**config.mk**
```make
export PLATFORM = asap7
export DESIGN_NAME = id_ex_hazard
export DESIGN_NICKNAME = d
export VERILOG_FILES = /design/src/rtl/pipe_pkg.sv /design/src/rtl/hazard_detect.sv /design/src/rtl/id_ex_hazard.sv
export SDC_FILE = /design/constraint.sdc
export NUM_CORES = 1
export LEC_CHECK = 0
export BUFFER_PORTS_ARGS = -buffer_cell BUFx2_ASAP7_75t_R
export CAP_MARGIN = 20
export CORE_ASPECT_RATIO = 1.75
export CORE_MARGIN = 2
export CORE_UTILIZATION = 56
export CORNER = BC
export DETAILED_ROUTE_END_ITERATION = 12
export GPL_ROUTABILITY_DRIVEN = 0
export PLACE_DENSITY = 0.94
export SYNTH_ARGS = -nofsm -noshare
export SYNTH_HDL_FRONTEND = slang
export SYNTH_SLANG_ARGS = --single-unit
```
**constraint.sdc**
```tcl
# times in ps, capacitances in fF
create_clock -name clk -period 619 [get_ports clk]
set_input_delay 123.8 -clock clk [delete_from_list [all_inputs] [get_ports clk]]
set_output_delay 123.8 -clock clk [all_outputs]
set_load 5 [all_outputs]
```
**src/rtl/pipe_pkg.sv**
```systemverilog
// Shared pipeline types: hazard FSM state encodings, ID/EX register image and the bubble constant.
package pipe_pkg;

  typedef enum logic [1:0] {
    HZ_RUN   = 2'd0,
    HZ_STALL = 2'd1,
    HZ_FLUSH = 2'd2
  } hz_state_e;

  // Decision taken for the ID/EX register at the coming edge.
  typedef enum logic [1:0] {
    ACT_LOAD  = 2'd0,
    ACT_STALL = 2'd1,
    ACT_FLUSH = 2'd2,
    ACT_HOLD  = 2'd3
  } hz_act_e;

  typedef struct packed {
    logic [4:0] rs1;
    logic [4:0] rs2;
    logic [4:0] rd;
    logic       reg_write;
    logic       mem_read;
  } idex_t;

  localparam idex_t IDEX_BUBBLE = '0;

endpackage

```
**src/rtl/hazard_detect.sv**
```systemverilog
// Combinational load-use detect and hazard priority decode (mem_stall > branch > load-use > run).
// Zero latency; mem_stall freezes the front end and the ID/EX register.
module hazard_detect
  import pipe_pkg::*;
(
  input  logic      [4:0] id_rs1_i,
  input  logic      [4:0] id_rs2_i,
  input  logic            id_use_rs1_i,
  input  logic            id_use_rs2_i,
  input  logic      [4:0] ex_rd_i,
  input  logic            ex_mem_read_i,
  input  logic            ex_branch_taken_i,
  input  logic            mem_stall_i,
  input  hz_state_e       state_i,
  output logic            lu_o,
  output hz_act_e         act_o,
  output logic            pc_write_o,
  output logic            if_id_write_o,
  output logic            if_id_flush_o
);

  logic branch;

  // x0 as a load destination never creates a dependency.
  assign lu_o = ex_mem_read_i && (ex_rd_i != 5'd0) &&
                ((id_use_rs1_i && (id_rs1_i == ex_rd_i)) ||
                 (id_use_rs2_i && (id_rs2_i == ex_rd_i)));

  // EX holds a bubble while in FLUSH, so a branch indication there is stale.
  assign branch = ex_branch_taken_i && (state_i != HZ_FLUSH);

  always_comb begin
    act_o         = ACT_LOAD;
    pc_write_o    = 1'b1;
    if_id_write_o = 1'b1;
    if_id_flush_o = 1'b0;
    if (mem_stall_i) begin
      act_o         = ACT_HOLD;
      pc_write_o    = 1'b0;
      if_id_write_o = 1'b0;
    end else if (branch) begin
      act_o         = ACT_FLUSH;
      if_id_flush_o = 1'b1;
    end else if (lu_o) begin
      act_o         = ACT_STALL;
      pc_write_o    = 1'b0;
      if_id_write_o = 1'b0;
    end
  end

endmodule

```
**src/rtl/id_ex_hazard.sv**
```systemverilog
// ID/EX register with RUN/STALL/FLUSH hazard FSM; registers load one cycle after ID, bubbles on stall/flush.
// mem_stall freezes everything; optional stall_cnt counter enabled by HAZARD_PERF_CNT_EN.
module id_ex_hazard
  import pipe_pkg::*;
(
  input  logic        clk,
  input  logic        rst,
  input  logic [4:0]  id_rs1,
  input  logic [4:0]  id_rs2,
  input  logic [4:0]  id_rd,
  input  logic        id_use_rs1,
  input  logic        id_use_rs2,
  input  logic        id_RegWrite,
  input  logic        id_MemRead,
  input  logic        ex_branch_taken,
  input  logic        mem_stall,
  output logic [4:0]  ID_EX_RegisterRs1,
  output logic [4:0]  ID_EX_RegisterRs2,
  output logic [4:0]  ID_EX_RegisterRd,
  output logic        ID_EX_RegWrite,
  output logic        ID_EX_MemRead,
  output logic        PCWrite,
  output logic        IF_ID_Write,
  output logic        IF_ID_Flush,
`ifdef HAZARD_PERF_CNT_EN
  output logic [31:0] stall_cnt,
`endif
  output logic [1:0]  hz_state
);

  hz_state_e state_q, state_d;
  idex_t     idex_q, idex_d;
  hz_act_e   act;
  logic      lu;
  logic      pc_write, if_id_write, if_id_flush;

  hazard_detect u_detect (
    .id_rs1_i          (id_rs1),
    .id_rs2_i          (id_rs2),
    .id_use_rs1_i      (id_use_rs1),
    .id_use_rs2_i      (id_use_rs2),
    .ex_rd_i           (idex_q.rd),
    .ex_mem_read_i     (idex_q.mem_read),
    .ex_branch_taken_i (ex_branch_taken),
    .mem_stall_i       (mem_stall),
    .state_i           (state_q),
    .lu_o              (lu),
    .act_o             (act),
    .pc_write_o        (pc_write),
    .if_id_write_o     (if_id_write),
    .if_id_flush_o     (if_id_flush)
  );

  always_comb begin
    state_d = state_q;
    idex_d  = idex_q;
    case (act)
      ACT_HOLD: ;
      ACT_FLUSH: begin
        idex_d  = IDEX_BUBBLE;
        state_d = HZ_FLUSH;
      end
      ACT_STALL: begin
        idex_d  = IDEX_BUBBLE;
        state_d = HZ_STALL;
      end
      default: begin
        idex_d  = {id_rs1, id_rs2, id_rd, id_RegWrite, id_MemRead};
        state_d = HZ_RUN;
      end
    endcase
  end

  always_ff @(posedge clk or posedge rst) begin
    if (rst) begin
      state_q <= HZ_RUN;
      idex_q  <= IDEX_BUBBLE;
    end else begin
      state_q <= state_d;
      idex_q  <= idex_d;
    end
  end

`ifdef HAZARD_PERF_CNT_EN
  logic [31:0] stall_cnt_q, stall_cnt_d;

  // Frozen cycles are not bubble insertions; wrap is natural 32-bit overflow.
  assign stall_cnt_d = ((act == ACT_FLUSH) || (act == ACT_STALL)) ? stall_cnt_q + 32'd1
                                                                  : stall_cnt_q;

  always_ff @(posedge clk or posedge rst) begin
    if (rst) stall_cnt_q <= '0;
    else     stall_cnt_q <= stall_cnt_d;
  end

  assign stall_cnt = stall_cnt_q;
`endif

  // Front end free-runs while reset is held, regardless of mem_stall.
  assign PCWrite     = rst | pc_write;
  assign IF_ID_Write = rst | if_id_write;
  assign IF_ID_Flush = ~rst & if_id_flush;

  assign ID_EX_RegisterRs1 = idex_q.rs1;
  assign ID_EX_RegisterRs2 = idex_q.rs2;
  assign ID_EX_RegisterRd  = idex_q.rd;
  assign ID_EX_RegWrite    = idex_q.reg_write;
  assign ID_EX_MemRead     = idex_q.mem_read;
  assign hz_state          = state_q;

endmodule
```
==> results of run 1 <==
[worst paths after layout]
check	cells after the start	to	slack, ps	startpoint
max in group asynchronous	2	ID_EX_RegisterRd[1]	479	rst
hold reg to reg	1	hz_state[0]	42	hz_state[0]
min in group asynchronous	2	ID_EX_RegisterRd[4]	116	rst
hold / removal	1	hz_state[0]	42	hz_state[0]
setup reg to reg	4	ID_EX_MemRead	424	hz_state[0]
setup / recovery	6	PCWrite	216	id_rs1[3]
[power by group]
part	switching, mW	internal, mW
registers	0.00596	0.0476
clock network	0.0145	0.00866
logic	0.0397	0.0349
[kinds of logic (layout without fill, tap and decap cells)]
kind of cell | after synthesis | in the layout | share of synthesized area, %
xor+xnor | 8 | 8 | 7.01
simple gates | 43 | 43 | 20.1
compound gates | 43 | 43 | 25.3
buf+inv | 32 | 70 | 9.39
flops | 19 | 19 | 38.0
other cells | 1 | 19 | 0.231
[registers in the layout, indices dropped and copies added (netlist names)]
signal and flops:
ID_EX_RegWrite 1, ID_EX_RegisterRd 5, hz_state 2, ID_EX_RegisterRs1 5, ID_EX_MemRead 1, ID_EX_RegisterRs2 5
[cell usage after synthesis]
library cell / number / area share, %
AND2x2: 36 / 17
AND4x1: 3 / 1.6
AO21x1: 4 / 1.8
AO21x2: 15 / 8.1
AO32x1: 17 / 10
AOI22x1: 2 / 1.5
BUFx2: 9 / 3.5
BUFx6f: 1 / 0.77
DFFASRHQNx1: 19 / 38
INVx1: 21 / 4.8
INVx2: 1 / 0.31
OA211x2: 1 / 0.62
OA21x2: 1 / 0.54
OA22x2: 1 / 0.77
OAI21x1: 1 / 0.62
OAI22x1: 1 / 0.77
OR2x2: 1 / 0.46
OR3x1: 3 / 1.4
TIEHIx1: 1 / 0.23
XOR2x1: 3 / 2.8
XOR2x2: 5 / 4.2
[routing by layer]
metal | vias up | share of wire [%] | global-route usage, %
M6 | 0 | 0 | 0
M1 | 583 | - | -
M7 | - | 0 | 0
M3 | 87 | 55 | 12.9
M4 | 33 | 11 | 2.64
M5 | 0 | 6.8 | 2.55
M2 | 790 | 27 | 9.16
[cell usage in the layout, fill, tap and decap left out]
master,netlist,layout
OA22x2,1,1
OAI22x1,1,1
TIEHIx1,1,19
OA211x2,1,1
OR2x2,1,1
DFFASRHQNx1,19,19
AOI22x1,2,2
AO32x1,17,17
AO21x1,4,4
BUFx2,9,48
AO21x2,15,15
OAI21x1,1,1
OA21x2,1,1
OR3x1,3,3
XOR2x2,5,5
INVx2,1,1
AND2x2,36,36
INVx1,21,21
AND4x1,3,3
XOR2x1,3,3
[metrics by stage]
step	hold slack (ps)	instance area, um2	setup WS [ps]
after floorplan	38.6	19.7	233
after global placement	39.6	23.7	217
after detailed placement	42.1	23.7	217
after CTS	42.3	24.0	216
after global routing	43.7	24.0	210
final	41.6	24.0	216
[layout make-up]
type / instances / area (um2) / share of cell area, %
Inverter: 22 / 0.977 / 4.07
Tap cell: 54 / 1.57 / 6.56
Sequential cell: 19 / 7.20 / 30.0
Clock buffer: 4 / 0.292 / 1.22
Multi-Input combinational cell: 94 / 9.91 / 41.3
Tie cell: 19 / 0.831 / 3.46
Timing Repair Buffer: 44 / 3.21 / 13.4
[critical path, stage by stage]
cell and delay [ps]:
BUFx2 13, XOR2x1 17, OA211x2 29, AOI22x1 46, OA22x2 28, BUFx2 20
==> results.cfg, run 1 <==
[clock_network]
h-tree-depth = 1
cts_setup_buffers = 0
hold_buffers = 0
tritoncts = done
cts.sinks = 19
root_buffer = BUFx2
cts_buffer_depth = 2
cts_resized = 0
clkTransAtPathRegs_ps = 24
worstSkewPairLatency_ps = 34
cts_made_buffers = 3

[grt]
grt_usage_pct = 5.66
grt_pass1_wl_um = 722
overflow = 0
grt_pass1_vias = 1578
grt_max_degree = 36

[status]
status = complete, no violations

[power_and_ir_drop]
p_total_mw = 0.151
p_leak_nw = 12.2
power.density_nw_per_um2 = 6310
ir_worst_vdd_mv = 1.84

[min_path]
hp-class = reg -> reg

[placement]
dp.cells = 252
port_buffers = 44
hpwl_um = 360

[finish]
fill_cells = 179
n_antenna_cell = 0
drive_gt1_share_pct = 54.0
syn_to_final_growth_pct = 26.7
fin_cells = 256
final_util_pct = 76.2
final_nets = 226

[drt]
wl_m2_um = 119
wl_per_cell_um = 1.71
drt_iter0_markers = 38
wl_m3_um = 241
drc_errors = 0
dr_wl_m4_um = 48
dr.pass1.iters = 3
drt_wl_total_um = 439
vias_per_cell = 5.83
vias = 1493
ant_nets = 0

[setup_path]
crit_type = in -> out
crit_fanout = 19
end_kind = output port
cp-start-kind = primary input
arrival_ps = 279
crit_required_ps = 495

[floorplan]
io-pin-count = 45
fp.dieH_um = 11.7
die_area_um2 = 98.2
start_util_pct = 60.1
die_w_um = 8.40
coreArea_um2 = 31.5
num_rows = 27

[timing]
post-route-min-period_ps = 403
finalSetupTns_ps = 0
clock.fmax_mhz = 2480
setup_viol = 0
final_max_slew_viol_count = 0
timing_hold_violations_final = 0
period_share_pct = 65.1
rsz0062_at_grt = no
max_slew_margin_pct = 52.0
clock_skew_ps = 3.02
worstMarginPinSlew_ps = 153

[logic_synthesis]
synth_cells = 146
yosys_warnings = 1
yosysUniqueCellTypes = 21
synth_area_um2 = 18.9
ys_seq_area_share_pct = 38.0
synth_area_per_cell_um2 = 0.130
ys_ff_latch = 19

[flow_run]
max_cap_violations = 0
No activity file was read; power rests on OpenSTA's default activity.
==> inputs of run 2 (changes only) <==
ABC_AREA = 1   (was default)
CORE_UTILIZATION = 46   (was 56)
PLACE_DENSITY = 0.85   (was 0.94)
clock period = 367 ps   (was 619 ps; I/O delays follow)
==> run 2 against run 1 <==
  * Worst hold slack gained 5.3 ps
  * Sequential share of layout area grew 1.2 points
  * Global-route usage shrank 0.99 points
  * Die area grew 6.6%
  * Clock skew shrank 0.076 ps
  * Synthesized cell count shrank 12%
  * Largest cell class unchanged
  * Highest routed layer unchanged
  * Via count shrank 18%
  * Wire length shrank 11%
==> results.cfg, run 2 <==
[power_and_ir_drop]
p_total_mw = 0.194
combPwrFrac_pct = 42.1
ir_worst_vdd_mv = 2.51
power_frac_seq_pct = 37.3
power.switching_mw = 0.0813
clockPowerShare_pct = 20.6
p_leak_nw = 11.0
internal_power_mw = 0.112
power.density_nw_per_um2 = 8380
swShare_pct = 42.0

[drt]
wl_per_cell_um = 1.56
vias_per_cell = 4.91
drt_iter0_markers = 26
vias = 1227
drt_wl_total_um = 389
ant_nets = 0
dr.pass1.iters = 2
drc_errors = 0

[grt]
overflow = 0
grt_pass1_wl_um = 630
grt_max_degree = 20
grt_pass1_vias = 1265
grt_usage_pct = 4.68

[placement]
hpwl_um = 335
port_buffers = 44

[logic_synthesis]
synth.top_cell.area_share_pct = 41.6
synth_cells = 128
ys.flop_type = DFFASRHQNx1
synth_area_um2 = 17.3
yosysUniqueCellTypes = 17
synth_area_leaders = DFFASRHQNx1 42%, NAND2x1 22%, OAI21x1 13%, XOR2x2 9.3%, INVx1 5.3%
synth_common_cells = 43 x NAND2x1, 21 x INVx1, 19 x DFFASRHQNx1, 19 x OAI21x1, 10 x XOR2x2
yosys_warnings = 1
yosysMostFrequentCell = NAND2x1
synth_area_per_cell_um2 = 0.135
ys_seq_area_share_pct = 41.6
synth_area_leader_cell = DFFASRHQNx1
ys_ff_latch = 19
ys_async_sr_fraction_pct = 100

[setup_path]
critPathLaunch = ID_EX_RegisterRd[4]
cp-start-kind = flip-flop
end_kind = output port
crit_fanout = 4
crit_required_ps = 294
reg2reg_depth = 7
arrival_ps = 204
worstSetupEndpoint = IF_ID_Write
r2r_end = ID_EX_RegisterRs1[2]
crit_type = reg -> out
reg2reg_from = ID_EX_RegisterRd[4]
reg2reg_slack_ps = 170

[clock_network]
h-tree-depth = 1
clkTransAtPathRegs_ps = 24
tritoncts = done
root_buffer = BUFx2
cts_buffer_depth = 2
cts_made_buffers = 3
hold_buffers = 0
worstSkewPairLatency_ps = 35
cts_resized = 0
cts_setup_buffers = 0
cts.sinks = 19

[finish]
seqCellArea_um2 = 7.20
final_nets = 216
multiInputGateArea_um2 = 8.62
syn_to_final_growth_pct = 33.5
layout_commonest_cell = BUFx2
drive_gt1_share_pct = 33.3
mostFrequentLayoutCells = 48 x BUFx2, 43 x NAND2x1, 21 x INVx1
fill_cells = 210
n_antenna_cell = 0

[timing]
rsz0062_at_grt = no
period_share_pct = 75.5
clock.fmax_mhz = 3610
worstMarginPinSlew_ps = 78.7
setup_viol = 0
max_slew_margin_pct = 75.4
clock_skew_ps = 2.94
final_max_slew_viol_count = 0
timing_hold_violations_final = 0
post-route-min-period_ps = 277
finalSetupTns_ps = 0

[floorplan]
start_util_pct = 48.7
die_area_um2 = 105
coreArea_um2 = 35.5
num_rows = 29
fp.dieH_um = 12.1
die_w_um = 8.64
io-pin-count = 45

[flow_run]
max_cap_violations = 0

[min_path]
hp-class = reg -> reg

[status]
status = complete, no violations
run 2: cell types whose count changed after synthesis, sizes merged, moves of 3 or more:
cell and change:
OR3 -3, BUF -5, OAI21 +18, AND2 -35, NAND2 +44, AO21 -18
AO32 -17
run 2: logic make-up (layout without fill, tap and decap cells):
family	after synthesis	after routing	synth area share, %
flops	19	19	41.6
compound gates	21	21	14.0
other cells	1	19	0.253
buf+inv	27	73	8.34
xor+xnor	10	10	9.27
simple gates	50	50	26.5
run 2: worst min path at each step:
stage	endpoint	startpoint	depth (start not counted)	slack, ps
floorplan	hz_state[0]	hz_state[0]	2	53
global placement	ID_EX_RegisterRs1[3]	ID_EX_RegisterRs1[3]	3	46
detailed placement	ID_EX_RegisterRs1[3]	ID_EX_RegisterRs1[3]	3	47
CTS	ID_EX_RegisterRs1[3]	ID_EX_RegisterRs1[3]	3	47
global route	hz_state[0]	rst	2	48
finish	ID_EX_RegisterRs2[3]	ID_EX_RegisterRs2[3]	3	47
run 2: power by group through the flow:
stage | Sequential [mW] | Clock [mW] | Combinational (mW)
2_1_floorplan | 0.0733 | 0 | 0.0616
3_3_place_gp | 0.0738 | 0 | 0.0810
3_5_place_dp | 0.0741 | 0 | 0.0822
4_1_cts | 0.0723 | 0.0395 | 0.0824
5_1_grt | 0.0727 | 0.0422 | 0.0855
6_report | 0.0722 | 0.0399 | 0.0815
run 2: through the flow:
step	hold WS [ps]	cell area, um2	setup WS [ps]	utilization (%)	std cells
after global placement	46.1	22.8	101	64.2	246
final	46.9	23.1	90.0	65.1	250
after floorplan	53.4	18.1	84.9	-	146
after CTS	47.4	23.1	90.2	65.1	250
after global routing	47.5	23.1	83.9	65.1	250
after detailed placement	47.0	22.8	99.2	64.2	246
run 2: critical path: stages (launching register included):
cell	delay, ps
DFFASRHQNx1	58
XOR2x2	28
NAND2x1	11
NOR3x1	13
OAI21x1	16
NAND2x2	9
NAND2x1	10
BUFx2	23
run 2: layer usage:
layer / GRT usage (%) / up-vias / part of all wire (%) / routed length (um)
M7: 0 / - / 0 / 0
M6: 0 / 0 / 0 / 0
M5: 2.17 / 0 / 6.2 / 24
M4: 2.26 / 24 / 9.8 / 38
M3: 9.77 / 71 / 53 / 206
M2: 8.53 / 642 / 31 / 119
M1: - / 490 / - / -
run 2: area by class of cell:
class / count / share of cell area (%)
well taps: 58 / 7.32
repair buffers: 47 / 15.0
multi-input cells: 81 / 37.3
clock buffers: 4 / 1.26
inverters: 22 / 4.35
flip-flops and latches: 19 / 31.2
tie cells: 19 / 3.60
